$ cat src/rtl/uart_pkg.sv
// Shared types and defaults for the round-robin uart_tx arbiter slice.
package uart_pkg;

  localparam int DEF_DATAWIDTH    = 8;
  localparam int DEF_NUM_REQ      = 4;
  localparam int DEF_BUSY_TIMEOUT = 4;

  typedef enum logic [1:0] {
    ST_IDLE,
    ST_ISSUE,
    ST_WAIT_BUSY,
    ST_WAIT_DONE
  } arb_state_t;

endpackage

$ cat src/rtl/uart_rr_pick.sv
// Combinational rotate-priority picker: first requester after ptr_i, optionally
// restricted to a single locked index.
module uart_rr_pick
  import uart_pkg::*;
#(
  parameter int NUM_REQ = DEF_NUM_REQ,
  localparam int IDXW = $clog2(NUM_REQ)
) (
  input  logic [NUM_REQ-1:0] req_i,
  input  logic [IDXW-1:0]    ptr_i,
  input  logic               lock_en_i,
  input  logic [IDXW-1:0]    lock_idx_i,
  output logic [IDXW-1:0]    idx_o,
  output logic               found_o
);

  int              cand;
  logic [IDXW-1:0] cand_idx;

  // Scan starts one past the pointer so the previous winner has lowest priority.
  always_comb begin
    idx_o    = '0;
    found_o  = 1'b0;
    cand     = 0;
    cand_idx = '0;
    for (int k = 1; k <= NUM_REQ; k++) begin
      cand     = (int'(ptr_i) + k) % NUM_REQ;
      cand_idx = IDXW'(cand);
      if (!found_o && req_i[cand_idx] && (!lock_en_i || (lock_idx_i == cand_idx))) begin
        found_o = 1'b1;
        idx_o   = cand_idx;
      end
    end
  end

endmodule

$ cat src/rtl/uart_tx_arbiter.sv
// Round-robin scheduler sharing one uart_tx serializer among NUM_REQ byte
// producers, with optional packet lock and a busy-timeout recovery path.
module uart_tx_arbiter
  import uart_pkg::*;
#(
  parameter int DATAWIDTH    = DEF_DATAWIDTH,
  parameter int NUM_REQ      = DEF_NUM_REQ,
  parameter int BUSY_TIMEOUT = DEF_BUSY_TIMEOUT,
  localparam int IDXW = $clog2(NUM_REQ),
  localparam int CNTW = $clog2(BUSY_TIMEOUT + 1)
) (
  input  logic                         clk,
  input  logic                         rst_i,
  input  logic [NUM_REQ-1:0]           req_valid_i,
  input  logic [NUM_REQ*DATAWIDTH-1:0] req_data_i,
  input  logic [NUM_REQ-1:0]           req_last_i,
  output logic [NUM_REQ-1:0]           req_ready_o,
  output logic                         tx_start_o,
  output logic [DATAWIDTH-1:0]         tx_data_o,
  input  logic                         tx_done_i,
  output logic [IDXW-1:0]              grant_o,
  output logic                         busy_o,
  output logic                         err_o
);

  arb_state_t           state_q, state_d;
  logic                 lock_en_q, lock_en_d;
  logic [IDXW-1:0]      lock_idx_q, lock_idx_d;
  logic [IDXW-1:0]      ptr_q, ptr_d;
  logic [CNTW-1:0]      cnt_q, cnt_d;
  logic [DATAWIDTH-1:0] data_q, data_d;
  logic [IDXW-1:0]      grant_q, grant_d;

  logic [NUM_REQ-1:0]   ready_c;
  logic                 start_c;
  logic                 err_c;
  logic [IDXW-1:0]      win_idx;
  logic                 win_found;
  logic [DATAWIDTH-1:0] win_data;

  uart_rr_pick #(
    .NUM_REQ(NUM_REQ)
  ) u_pick (
    .req_i     (req_valid_i),
    .ptr_i     (ptr_q),
    .lock_en_i (lock_en_q),
    .lock_idx_i(lock_idx_q),
    .idx_o     (win_idx),
    .found_o   (win_found)
  );

  assign win_data = req_data_i[int'(win_idx)*DATAWIDTH +: DATAWIDTH];

  always_ff @(posedge clk or posedge rst_i) begin
    if (rst_i) begin
      state_q    <= ST_IDLE;
      lock_en_q  <= 1'b0;
      lock_idx_q <= '0;
      ptr_q      <= IDXW'(NUM_REQ - 1);
      cnt_q      <= '0;
      data_q     <= '0;
      grant_q    <= '0;
    end else begin
      state_q    <= state_d;
      lock_en_q  <= lock_en_d;
      lock_idx_q <= lock_idx_d;
      ptr_q      <= ptr_d;
      cnt_q      <= cnt_d;
      data_q     <= data_d;
      grant_q    <= grant_d;
    end
  end

  // The counter stops at BUSY_TIMEOUT, which is what makes it saturate.
  always_comb begin
    state_d    = state_q;
    lock_en_d  = lock_en_q;
    lock_idx_d = lock_idx_q;
    ptr_d      = ptr_q;
    cnt_d      = cnt_q;
    data_d     = data_q;
    grant_d    = grant_q;
    ready_c    = '0;
    start_c    = 1'b0;
    err_c      = 1'b0;
    case (state_q)
      ST_IDLE: begin
        if (win_found && tx_done_i) begin
          ready_c[win_idx] = 1'b1;
          data_d           = win_data;
          grant_d          = win_idx;
          ptr_d            = win_idx;
          if (req_last_i[win_idx]) begin
            lock_en_d = 1'b0;
          end else begin
            lock_en_d  = 1'b1;
            lock_idx_d = win_idx;
          end
          state_d = ST_ISSUE;
        end
      end
      ST_ISSUE: begin
        start_c = 1'b1;
        cnt_d   = '0;
        state_d = ST_WAIT_BUSY;
      end
      ST_WAIT_BUSY: begin
        if (!tx_done_i) begin
          state_d = ST_WAIT_DONE;
        end else if (cnt_q >= CNTW'(BUSY_TIMEOUT)) begin
          err_c     = 1'b1;
          lock_en_d = 1'b0;
          state_d   = ST_IDLE;
        end else begin
          cnt_d = cnt_q + CNTW'(1);
        end
      end
      ST_WAIT_DONE: begin
        if (tx_done_i) begin
          state_d = ST_IDLE;
        end
      end
      default: state_d = ST_IDLE;
    endcase
  end

  // Accept pulses are Mealy, so hold them off while reset is asserted.
  assign req_ready_o = rst_i ? '0 : ready_c;
  assign tx_start_o  = start_c;
  assign tx_data_o   = data_q;
  assign grant_o     = grant_q;
  assign busy_o      = (state_q != ST_IDLE);
  assign err_o       = err_c;

endmodule

$ cat config.mk
export PLATFORM = asap7
export DESIGN_NAME = uart_tx_arbiter
export DESIGN_NICKNAME = d
export VERILOG_FILES = /design/src/rtl/uart_pkg.sv /design/src/rtl/uart_rr_pick.sv /design/src/rtl/uart_tx_arbiter.sv
export SDC_FILE = /design/constraint.sdc
export NUM_CORES = 1
export LEC_CHECK = 0
export BUFFER_PORTS_ARGS = -buffer_cell BUFx2_ASAP7_75t_R
export CORE_MARGIN = 1
export CORE_UTILIZATION = 48
export CORNER = BC
export CTS_BUF_LIST = BUFx8_ASAP7_75t_R
export DETAILED_ROUTE_END_ITERATION = 16
export PLACE_DENSITY_LB_ADDON = 0.1
export SLEW_MARGIN = 15
export SYNTH_ARGS = -nofsm -noshare
export SYNTH_HDL_FRONTEND = slang
export SYNTH_SLANG_ARGS = --single-unit
export TNS_END_PERCENT = 5
$ cat constraint.sdc
# times in ps, capacitances in fF
create_clock -name clk -period 961 [get_ports clk]
set_clock_uncertainty 10 [all_clocks]
set_input_delay 96.1 -clock clk [delete_from_list [all_inputs] [get_ports clk]]
set_output_delay 96.1 -clock clk [all_outputs]
set_load 1 [all_outputs]
== After elaboration in Yosys (flattened, before gate mapping) ==
Index checks and enable logic that the tools add are counted.

* Input port bits: 43
* Output and inout port bits: 17
* Register bits after elaboration: 20

* Multiplexer cells: 40
* Shift-type cells: 1
* Reduce and logical (&&, ||, !) cells: 26
* $lt $le $gt $ge: 7
* Equality and inequality tests: 13
* Add/sub/neg operators: 5
* Bitwise operators: 1

{| class="wikitable"
|+ Operator list
! cell !! count
|-
| indexed part select 32 x 6 -> 8 bit || 1
|-
| two-way mux 1 bit || 18
|-
| two-way mux 2 bit || 8
|-
| less-than comparator 2 x 3 -> 1 bit (second input constant) || 5
|-
| two-way mux 4 bit || 3
|-
| binary-select mux 1 bit (select 2 bit) || 5
|-
| != test 2 bit (second input constant) || 5
|-
| logical AND 1 bit || 9
|-
| AND reduction 3 bit || 3
|-
| equality test 2 bit || 4
|-
| one-hot mux 2 bit (4 select lines) || 1
|-
| two-way mux 3 bit || 2
|-
| one-hot mux 3 bit (2 select lines) || 1
|-
| nonzero test 2 bit || 3
|-
| adder 2 x 1 -> 2 bit (second input constant) || 2
|-
| adder 2 bit (second input constant) || 2
|-
| equality test 2 bit (second input constant) || 2
|-
| zero test 1 bit || 4
|-
| logical OR 1 bit || 4
|-
| AND reduction 4 bit || 1
|-
| adder 3 x 1 -> 3 bit (second input constant) || 1
|-
| >= comparator 3 bit (second input constant) || 1
|-
| != test 3 bit (second input constant) || 1
|-
| demux 1 bit (select 2 bit) || 1
|-
| 6 further kinds || 6
|}

== Depth between registers and ports, before layout ==
Gate-level depths: netlist of the first run.

* Depth in word-level cells: 24
* Gate-level depth with buffers: 10
* Depth with buffers taken out: 8

== By module ==
From an unflattened synthesis of the first run, not the netlist that was laid out.

* Cells, all modules: 219
* Area total of the unflattened synthesis: 25.952 µm²

{| class="wikitable"
|+ Modules (own cells, without submodules)
! module !! cells an instance !! area each (µm²) !! times used
|-
| uart_tx_arbiter || 169 || 20.441 || 1
|-
| uart_rr_pick || 50 || 5.511 || 1
|}

== Least setup slack after synthesis of the first run ==
OpenSTA, ideal clock, no wires.

* Path kind: input port to output port
* Start point: in req_valid_i[2]
* End point: out req_ready_o[0]
* Cell stages on the path: 7
* Data arrival time: 289.2 ps
* Required time: 854.9 ps
* Path buffers: 1
* Path slack: 565.7 ps
* Path through: NAND2x1 > OA211x2 > OR4x2 > OA211x2 > AOI211x1 > BUFx2 > AND3x1

* Word-level cells in the longest chain between the ends: 23
* Elaborated cells between the ends (all ways): 35
* Those cells by class: order compare (2); mux (21); reduce/logical (12)

{| class="wikitable"
|+ RTL lines
! what !! line !! RTL
|-
| start, declared || uart_tx_arbiter.sv:14 || <nowiki>input logic [NUM_REQ-1:0] req_valid_i,</nowiki>
|-
| binary-select mux 1 bit (select 2 bit) || uart_rr_pick.sv:29 || <nowiki>if (!found_o && req_i[cand_idx] && (!lock_en_i || (lock_idx_i == cand_idx))) begin</nowiki>
|-
| two-way mux 1 bit (not written as such) || uart_rr_pick.sv:29 ||
|-
| logical AND 1 bit || uart_rr_pick.sv:29 ||
|-
| two-way mux 1 bit || uart_rr_pick.sv:29 ||
|-
| zero test 1 bit || uart_rr_pick.sv:29 ||
|-
| logical AND 1 bit (2 in series) || uart_rr_pick.sv:29 ||
|-
| two-way mux 1 bit || uart_rr_pick.sv:29 ||
|-
| zero test 1 bit || uart_rr_pick.sv:29 ||
|-
| (+6 left out) || - ||
|-
| two-way mux 2 bit || uart_rr_pick.sv:29 ||
|-
| less-than comparator 2 x 3 -> 1 bit (not written as such) / >= comparator 2 x 1 -> 1 bit (equally long branches) || uart_tx_arbiter.sv:89 || <nowiki>ready_c[win_idx] = 1'b1;</nowiki>
|-
| logical AND 1 bit (not written as such) || uart_tx_arbiter.sv:89 ||
|-
| two-way mux 1 bit (not written as such) || uart_tx_arbiter.sv:89 ||
|-
| demux 1 bit (select 2 bit) || uart_tx_arbiter.sv:89 ||
|-
| two-way mux 4 bit (*) || uart_tx_arbiter.sv:88 || <nowiki>if (win_found && tx_done_i) begin</nowiki>
|-
| two-way mux 4 bit (*) || uart_tx_arbiter.sv:86 || <nowiki>case (state_q)</nowiki>
|-
| two-way mux 4 bit (*) || uart_tx_arbiter.sv:128 || <nowiki>assign req_ready_o = rst_i ? '0 : ready_c;</nowiki>
|-
| end, declared || uart_tx_arbiter.sv:17 || <nowiki>output logic [NUM_REQ-1:0] req_ready_o,</nowiki>
|}

Every way passes the cells marked *; elsewhere a longest branch is shown, timed or not. The select of a mux whose other input is x is not followed.

== Worst setup path after layout of the first run ==
* Start point: reg ptr_q[0]
* End point: out req_ready_o[2]

* Word-level cells in the longest chain between the ends: 24
* Elaborated cells between the ends (all ways): 47
* Those cells by class: add/sub (4); order compare (2); eq/ne (4); mux (21); reduce/logical (16)

{| class="wikitable"
|+ RTL lines
! what !! line !! RTL
|-
| start, declared || uart_tx_arbiter.sv:29 || <nowiki>logic [IDXW-1:0] ptr_q, ptr_d;</nowiki>
|-
| start signal, assigned || uart_tx_arbiter.sv:59 || <nowiki>ptr_q <= IDXW'(NUM_REQ - 1);</nowiki>
|-
| start signal, assigned || uart_tx_arbiter.sv:67 || <nowiki>ptr_q <= ptr_d;</nowiki>
|-
| adder 2 x 1 -> 2 bit || uart_rr_pick.sv:27 || <nowiki>cand = (int'(ptr_i) + k) % NUM_REQ;</nowiki>
|-
| binary-select mux 1 bit (select 2 bit) / equality test 2 bit (equally long branches) || uart_rr_pick.sv:29 ||
|-
| two-way mux 1 bit (not written as such) / logical OR 1 bit (equally long branches) || uart_rr_pick.sv:29 ||
|-
| logical AND 1 bit || uart_rr_pick.sv:29 ||
|-
| two-way mux 1 bit || uart_rr_pick.sv:29 ||
|-
| zero test 1 bit || uart_rr_pick.sv:29 ||
|-
| logical AND 1 bit (2 in series) || uart_rr_pick.sv:29 ||
|-
| two-way mux 1 bit || uart_rr_pick.sv:29 ||
|-
| (+7 left out) || - ||
|-
| two-way mux 2 bit || uart_rr_pick.sv:29 ||
|-
| less-than comparator 2 x 3 -> 1 bit (not written as such) / >= comparator 2 x 1 -> 1 bit (equally long branches) || uart_tx_arbiter.sv:89 ||
|-
| logical AND 1 bit (not written as such) || uart_tx_arbiter.sv:89 ||
|-
| two-way mux 1 bit (not written as such) || uart_tx_arbiter.sv:89 ||
|-
| demux 1 bit (select 2 bit) || uart_tx_arbiter.sv:89 ||
|-
| two-way mux 4 bit (*) || uart_tx_arbiter.sv:88 ||
|-
| two-way mux 4 bit (*) || uart_tx_arbiter.sv:86 ||
|-
| two-way mux 4 bit (*) || uart_tx_arbiter.sv:128 ||
|}

Marks and branches as above.

==> impl_metrics.py, run 1 <==
metrics = {
    "status": {
        "status": "finished clean",
    },
    "synthesis": {
        "yosys.area.top_type_share_pct": 28.7,
        "synth.distinct_cells": 31,
        "synth_cells": 205,
        "synth_largest_area_cell": "DFFASRHQNx1",
        "syn_area_per_cell_um2": 0.129,
        "ys_ff_latch": 20,
        "synth.area.top_cells": "DFFASRHQNx1 (29%), AOI221x1 (8.5%), INVx1 (6.3%)",
        "netlist_area_um2": 26.4,
        "synth-main-ff-cell": "DFFASRHQNx1",
        "seq_area_frac_synth_pct": 28.7,
        "ys_async_sr_fraction_pct": 100,
        "yosysWarnings": 1,
    },
    "place": {
        "portBuffers": 59,
        "gp_congestion": 0.548,
        "hpwlAfterDp_um": 445,
    },
    "layout": {
        "drive_gt1_share_pct": 41.4,
        "area_delta_synth_final_pct": 23.9,
        "diodes": 0,
        "fin_nets": 317,
    },
    "routing": {
        "drt_wl_total_um": 557,
        "final_antenna_net_count": 0,
        "drtPass1Iterations": 2,
        "drc_errors": 0,
        "drt_iter0_drc": 54,
        "via_per_inst": 6.83,
        "route.m3.wl_um": 263,
        "wire_per_inst_um": 1.70,
        "m2Wirelength_um": 199,
        "route.m4.wl_um": 46,
        "vias": 2235,
    },
    "timing": {
        "worst_pin_slew_ps": 156,
        "fin_crit_sh_pct": 59.5,
        "max_freq_mhz": 1750,
        "hold_violations": 0,
        "fin_setup_tns_ps": 0,
        "slew_viol_final": 0,
        "fin_crit_ps": 571,
        "slew_headroom_pct": 51.1,
        "hold_ws_ps": 30.4,
        "rsz0062_at_grt": "no",
        "setup_viol": 0,
    },
    "global_routing": {
        "grt_max_degree": 26,
        "grt_pass1_vias": 2103,
        "grt-ovfl-total": 0,
        "grt_first_pass_wirelength_um": 908,
        "track_usage_pct": 7.76,
    },
    "critical_path": {
        "crit_chain": "INVx1, OA211x2, OR4x2, OA211x2, AOI211x1, NOR2x2, AND2x2, BUFx2",
        "cp_num_buf_inv": 2,
        "cp_max_fo": 25,
        "setup.worst_path.start_class": "flop",
        "required_ps": 855,
        "worstPathArrival_ps": 465,
        "cp_slowest_cell": "DFFASRHQNx1",
        "critPathTopFamily": "compound AO/OA/AOI/OAI gates",
        "path_common_cell": "OA211x2",
        "max_stage_delay_ps": 99,
        "end_kind": "output port",
        "crit_type": "flop to output port",
    },
    "floorplan": {
        "coreArea_um2": 53.5,
        "io_pins": 60,
        "row_count": 27,
        "die_height_um": 9.41,
        "die-area_um2": 88.6,
        "initial_core_util_pct": 49.3,
        "die_w_um": 9.41,
    },
    "clocking": {
        "cts-root-buf": "BUFx8",
        "clk_path_buf_depth": 2,
        "cts_resized": 0,
        "cts_tree": "built",
        "cts.clk_slew.worst_paths_ps": 11,
        "cts_hold_buf": 0,
        "cts_setup_buffers": 0,
        "cts_sinks": 20,
        "clock_latency_ps": 33,
        "cts_buffers": 3,
        "cts_max_level": 1,
    },
    "job": {
        "cap_violations": 0,
    },
    "hold_path": {
        "hold_class": "flop to flop",
    },
}
-- sequential cells by signal, indices dropped and copies added (netlist names) --
signal	cells
lock_en_q	1
ptr_q	2
cnt_q	3
grant_o	2
lock_idx_q	2
tx_data_o	8
state_q	2
-- cell usage in the layout, fill, tap and decap left out --
cell,instances
XOR2x2,1
BUFx8,4
AOI211x1,3
AO211x2,4
TIEHIx1,20
NAND2x1,17
NOR2x1,3
AOI221x1,11
OAI21x1,2
DFFASRHQNx1,20
AOI21x1,5
AO21x1,18
XNOR2x2,2
OR4x1,2
AND5x1,2
AO222x2,8
AND2x2,6
OR2x2,1
OR4x2,1
NOR2x2,2
AO32x1,1
AO22x1,1
OA211x2,14
INVx1,38
AND4x1,2
AND3x1,7
OR3x1,3
OA21x2,11
AO221x1,3
BUFx2,59
AOI22x1,2
-- final cells by class --
type / instances / area, µm²
Timing Repair Buffer: 59 / 4.30
Inverter: 38 / 1.66
Multi-Input combinational cell: 132 / 16.0
Sequential cell: 20 / 7.58
Fill cell: 295 / 20.8
Tap cell: 54 / 1.57
Clock buffer: 4 / 0.700
Tie cell: 20 / 0.875
-- per-stage QoR --
stage	setup slack (ps)	area (µm²)	instances	utilization (%)
after global placement	434	32.0	323	59.7
after global routing	374	32.7	327	61.1
after CTS	393	32.7	327	61.1
final	390	32.7	327	61.1
after floorplan	566	27.2	224	-
after detailed placement	430	32.0	323	59.7
-- worst paths after layout --
check,startpoint,to,slack (ps),cells after the start
hold / removal,grant_o[1],grant_o[1],30,1
hold reg to reg,grant_o[1],grant_o[1],30,1
min in group asynchronous,rst_i,tx_data_o[1],83,2
setup reg to reg,ptr_q[0],tx_data_o[1],498,8
setup / recovery,ptr_q[0],req_ready_o[2],390,8
max in group asynchronous,rst_i,ptr_q[1],806,2
-- cells by family after synthesis --
family,synth area share (%)
AND/OR/NAND/NOR,16.3
AO/OA/AOI/OAI,42.6
XOR/XNOR,1.82
flip-flops,28.7
buffers and inverters,10.4
other,0.166
-- Yosys cell counts (3+ instances only) --
cell and number:
OA211x2 14, AND2x2 6, AOI221x1 11, NOR2x1 3
OR3x1 3, BUFx2 13, AO211x2 4, OA21x2 11
NAND2x1 17, AO222x2 8, AO221x1 3, AO21x1 18
AOI211x1 3, INVx1 38, AND3x1 7, AOI21x1 5
DFFASRHQNx1 20
-- per-layer routing --
metal	track usage [%]	part of all wire, %	up-vias
M7	0	0	-
M6	0	0	0
M5	4.28	8.4	0
M4	2.05	8.3	59
M3	15.1	47	142
M2	16.4	36	1170
M1	-	-	864
-- worst reg2reg max path, stage by stage (launching register included) --
cell and delay (ps):
DFFASRHQNx1 99, INVx1 67, OA211x2 52, OR4x2 38
OA211x2 32, AOI211x1 67, NOR2x2 38, AO222x2 38
OA21x2 19
Power of run 1 is not shown: default switching activity piles up to over one toggle a cycle in this logic, so the estimate is an artifact.
==> inputs of run 2 (changes only) <==
clock period = 475 ps   (was 961 ps; I/O delays follow)
==> run 2 against run 1 <==
Worst setup slack worse by 360 ps. Utilization is 0.46 points higher. Cell count increased by 1.2%. Routed wire length is 3.2% lower. Count of clock-buffer cells in the layout down 1. Non-clock buffer count increased by 4. Global-route usage barely moved. Critical path depth stayed put. Flip-flop and latch count is the same. Design area up 0.76%. Via count fell by 0.18%. Die area stayed put.
==> impl_metrics.py, run 2 (synthesis gave the netlist of run 1 again) <==
metrics = {
    "status": {
        "status": "finished clean",
    },
    "critical_path": {
        "required_ps": 418,
        "r2r_slack_ps": 82,
        "worstPathArrival_ps": 390,
        "endpoint": "req_ready_o[2]",
        "crit_type": "flop to output port",
        "cp_max_fo": 13,
        "setup.worst_path.start_class": "flop",
        "r2r_cells": 8,
        "r2r-end": "lock_idx_q[1]",
        "end_kind": "output port",
        "worstSetupStartpoint": "ptr_q[0]",
        "timing.rr.start": "ptr_q[0]",
    },
    "floorplan": {
        "row_count": 27,
        "io_pins": 60,
        "coreArea_um2": 53.5,
        "die_w_um": 9.41,
        "die_height_um": 9.41,
        "die-area_um2": 88.6,
        "initial_core_util_pct": 49.3,
    },
    "place": {
        "hpwlAfterDp_um": 438,
        "dpl_cell_area_um2": 32.3,
        "gp_congestion": 0.548,
        "portBuffers": 59,
    },
    "routing": {
        "wire_per_inst_um": 1.63,
        "drc_errors": 0,
        "drt_wl_total_um": 539,
        "via_per_inst": 6.74,
        "drtPass1Iterations": 4,
        "vias": 2231,
        "drt_iter0_drc": 71,
        "final_antenna_net_count": 0,
    },
    "timing": {
        "hold_violations": 0,
        "rsz0062_at_grt": "no",
        "slew_headroom_pct": 60.4,
        "fin_crit_sh_pct": 94.2,
        "slew_viol_final": 0,
        "fin_setup_tns_ps": 0,
        "max_freq_mhz": 2240,
        "worst_pin_slew_ps": 127,
        "setup_viol": 0,
        "fin_crit_ps": 447,
    },
    "clocking": {
        "cts_resized": 0,
        "cts.clk_slew.worst_paths_ps": 11,
        "clk_path_buf_depth": 2,
        "cts_max_level": 1,
        "cts_tree": "built",
        "cts_hold_buf": 0,
        "cts_sinks": 20,
        "cts-root-buf": "BUFx8",
        "clock_latency_ps": 34,
        "cts_setup_buffers": 0,
        "cts_buffers": 3,
    },
    "global_routing": {
        "grt_max_degree": 21,
        "grt_first_pass_wirelength_um": 905,
        "track_usage_pct": 7.79,
        "grt-ovfl-total": 0,
        "grt_pass1_vias": 2039,
    },
    "layout": {
        "drive_gt1_share_pct": 42.2,
        "fin_nets": 321,
        "area_delta_synth_final_pct": 24.9,
        "layout_commonest_cell": "BUFx2",
        "stdcell_area_um2": 32.9,
        "largest_reg_flops": 8,
        "diodes": 0,
        "seq_area_um2": 7.58,
        "multi_input_area_um2": 16.0,
        "fillers": 323,
        "final_cell_mix": "BUFx2 (59), INVx1 (38), DFFASRHQNx1 (20), TIEHIx1 (20), AO21x1 (18)",
    },
    "hold_path": {
        "hold_class": "primary input to flop",
    },
    "job": {
        "cap_violations": 0,
    },
}
## run 2: cell count changes in the layout (fill, tap and decap cells not counted)
cell   previous run  this run
BUFx3             0         4
BUFx8             4         3
INVx3             0         1
## run 2: worst min-delay path by stage
stage | start | to | slack [ps] | cells after the start
2_1_floorplan | grant_o[1] | grant_o[1] | 28 | 1
3_3_place_gp | grant_o[1] | grant_o[1] | 30 | 1
3_5_place_dp | grant_o[0] | grant_o[0] | 30 | 1
4_1_cts | tx_done_i | state_q[0] | 25 | 3
5_1_grt | tx_done_i | state_q[0] | 27 | 3
6_report | tx_done_i | state_q[0] | 26 | 3
## run 2: cell type report
cell class / count / area share, %
flip-flops and latches: 20 / 23.0
inverters: 38 / 5.05
tie cells: 20 / 2.66
clock buffers: 3 / 1.59
repair buffers: 63 / 14.1
clock inverters: 1 / 0.221
well taps: 54 / 4.78
multi-input cells: 132 / 48.6
## run 2: through the flow
step	setup WS [ps]	instances	util [%]	hold WS, ps
after floorplan	144	224	-	28.1
after global placement	71.6	327	60.4	29.8
after detailed placement	68.0	327	60.4	29.9
after CTS	30.5	331	61.5	25.2
after global routing	13.2	331	61.5	27.5
final	27.7	331	61.5	26.2
## run 2: routing by layer
layer	vias to the layer above	routed length (µm)	global-route usage [%]
M1	872	-	-
M2	1184	196	17.2
M3	129	244	14.2
M4	44	52	2.42
M5	2	45	4.53
M6	0	0	0
M7	-	0	0
## run 2: worst max-delay path, stage by stage, from the launching register on
cell and delay (ps):
DFFASRHQNx1 69, INVx1 45, OA211x2 45, OR4x1 35
AO21x1 44, AO22x1 55, NOR2x2 25, AND2x2 18
BUFx2 13
Power of run 2 is left out for the same reason.
==> inputs of run 3 (changes only) <==
==> constraint.sdc (replaced) <==
# times in ps, capacitances in fF
create_clock -name clk -period 475 [get_ports clk]
set_clock_uncertainty 10 [all_clocks]
set_input_delay 23.75 -clock clk [delete_from_list [all_inputs] [get_ports clk]]
set_output_delay 23.75 -clock clk [all_outputs]
set_load 1 [all_outputs]
==> run 3 against run 2 <==
Utilization is 0.30 points lower. Sequential share of layout area increased by 0.11 points. Design area is 0.49% lower. Worst setup slack gained 25 ps. Via count is 2.7% lower. Largest cell class unchanged. Worst hold slack worse by 22 ps. Count of clock-buffer cells in the layout did not move. Critical endpoint unchanged.
==> impl_metrics.py, run 3 (synthesis gave the netlist of run 1 again) <==
metrics = {
    "critical_path": {
        "crit_chain": "XNOR2x2, OA211x2, OR4x1, AO21x1, AO22x1, NOR2x2, AND2x2, BUFx2",
        "cp_max_fo": 20,
        "crit_type": "flop to output port",
        "cp_slowest_cell": "DFFASRHQNx1",
        "required_ps": 441,
        "cp_num_buf_inv": 1,
        "critPathTopFamily": "compound AO/OA/AOI/OAI gates",
        "worstPathArrival_ps": 389,
        "setup.worst_path.start_class": "flop",
        "max_stage_delay_ps": 88,
        "end_kind": "output port",
    },
    "clocking": {
        "cts_hold_buf": 0,
        "cts_max_level": 1,
        "clock_latency_ps": 33,
        "cts-root-buf": "BUFx8",
        "clk_path_buf_depth": 2,
        "cts_tree": "built",
        "cts_sinks": 20,
        "cts_buffers": 3,
        "cts_setup_buffers": 0,
        "cts_resized": 0,
        "cts.clk_slew.worst_paths_ps": 11,
    },
    "timing": {
        "worst_pin_slew_ps": 128,
        "hold_violations": 0,
        "rsz0062_at_grt": "no",
        "fin_crit_ps": 422,
        "fin_crit_sh_pct": 88.9,
        "max_freq_mhz": 2370,
        "slew_viol_final": 0,
        "setup_viol": 0,
        "slew_headroom_pct": 60.0,
        "fin_setup_tns_ps": 0,
    },
    "place": {
        "hpwlAfterDp_um": 431,
        "place_inst": 326,
        "dpl_cell_area_um2": 32.3,
        "portBuffers": 59,
        "gp_congestion": 0.525,
    },
    "floorplan": {
        "die_height_um": 9.41,
        "io_pins": 60,
        "die_w_um": 9.41,
        "die-area_um2": 88.6,
        "row_count": 27,
        "initial_core_util_pct": 49.3,
        "coreArea_um2": 53.5,
    },
    "layout": {
        "seq_area_um2": 7.58,
        "largest_reg_flops": 8,
        "layout_commonest_cell": "BUFx2",
        "drive_gt1_share_pct": 41.8,
        "final_cell_mix": "BUFx2 (59), INVx1 (38), DFFASRHQNx1 (20), TIEHIx1 (20), AO21x1 (18)",
        "fillers": 304,
        "area_delta_synth_final_pct": 24.3,
        "stdcell_area_um2": 32.8,
        "multi_input_area_um2": 16.0,
        "fin_nets": 320,
        "diodes": 0,
        "finalNonFillerCells": 329,
    },
    "routing": {
        "drt_iter0_drc": 65,
        "m2Wirelength_um": 207,
        "route.m4.wl_um": 51,
        "vias": 2170,
        "drc_errors": 0,
        "route.m3.wl_um": 237,
        "drtPass1Iterations": 4,
        "wire_per_inst_um": 1.67,
        "top_layer_used": "M5",
        "drt_wl_total_um": 551,
        "via_per_inst": 6.60,
        "final_antenna_net_count": 0,
    },
    "status": {
        "status": "finished clean",
    },
    "job": {
        "cap_violations": 0,
    },
    "global_routing": {
        "grt_first_pass_wirelength_um": 897,
        "grt_max_degree": 25,
        "grt_pass1_vias": 2047,
        "track_usage_pct": 7.68,
        "grt-ovfl-total": 0,
    },
    "hold_path": {
        "hold_class": "primary input to flop",
    },
}
-- run 3: path summary, 6_finish.rpt --
path | endpoint | slack (ps) | startpoint | depth (start not counted)
max reg2reg | lock_idx_q[1] | 83 | ptr_q[1] | 8
min in group asynchronous | tx_data_o[4] | 14 | rst_i | 2
min reg2reg | grant_o[0] | 30 | grant_o[0] | 1
max | req_ready_o[2] | 53 | ptr_q[1] | 8
min | state_q[0] | 4 | tx_done_i | 3
max in group asynchronous | ptr_q[1] | 390 | rst_i | 2
-- run 3: tightest hold or removal path, delay by kind of cell --
| kind | cells | cell delay (ps) |
|---|---|---|
| buffers and inverters | 2 | 21 |
| AOI/OAI and AO/OA | 1 | 14 |
-- run 3: area by class of cell --
cell class / count / area share [%]
clock buffer: 3 / 1.60
inverter: 38 / 5.07
tie: 20 / 2.67
tap: 54 / 4.80
timing repair buffer: 62 / 13.9
sequential: 20 / 23.1
multi-input combinational: 132 / 48.8
-- run 3: per-stage QoR --
| stage | worst slack, ps | hold slack, ps | util (%) |
|---|---|---|---|
| after floorplan | 161 | 21.2 | - |
| after global placement | 95.2 | 29.4 | 60.2 |
| after detailed placement | 90.4 | 30.7 | 60.2 |
| after CTS | 57.8 | 4.18 | 61.2 |
| after global routing | 40.7 | 4.99 | 61.2 |
| final | 52.6 | 4.33 | 61.2 |
-- run 3: routing by layer --
metal,track usage [%],up-vias
M1,-,869
M2,17.4,1126
M3,13.6,129
M4,2.05,46
M5,4.77,0
M6,0,0
M7,0,-
Power of run 3 is left out for the same reason.
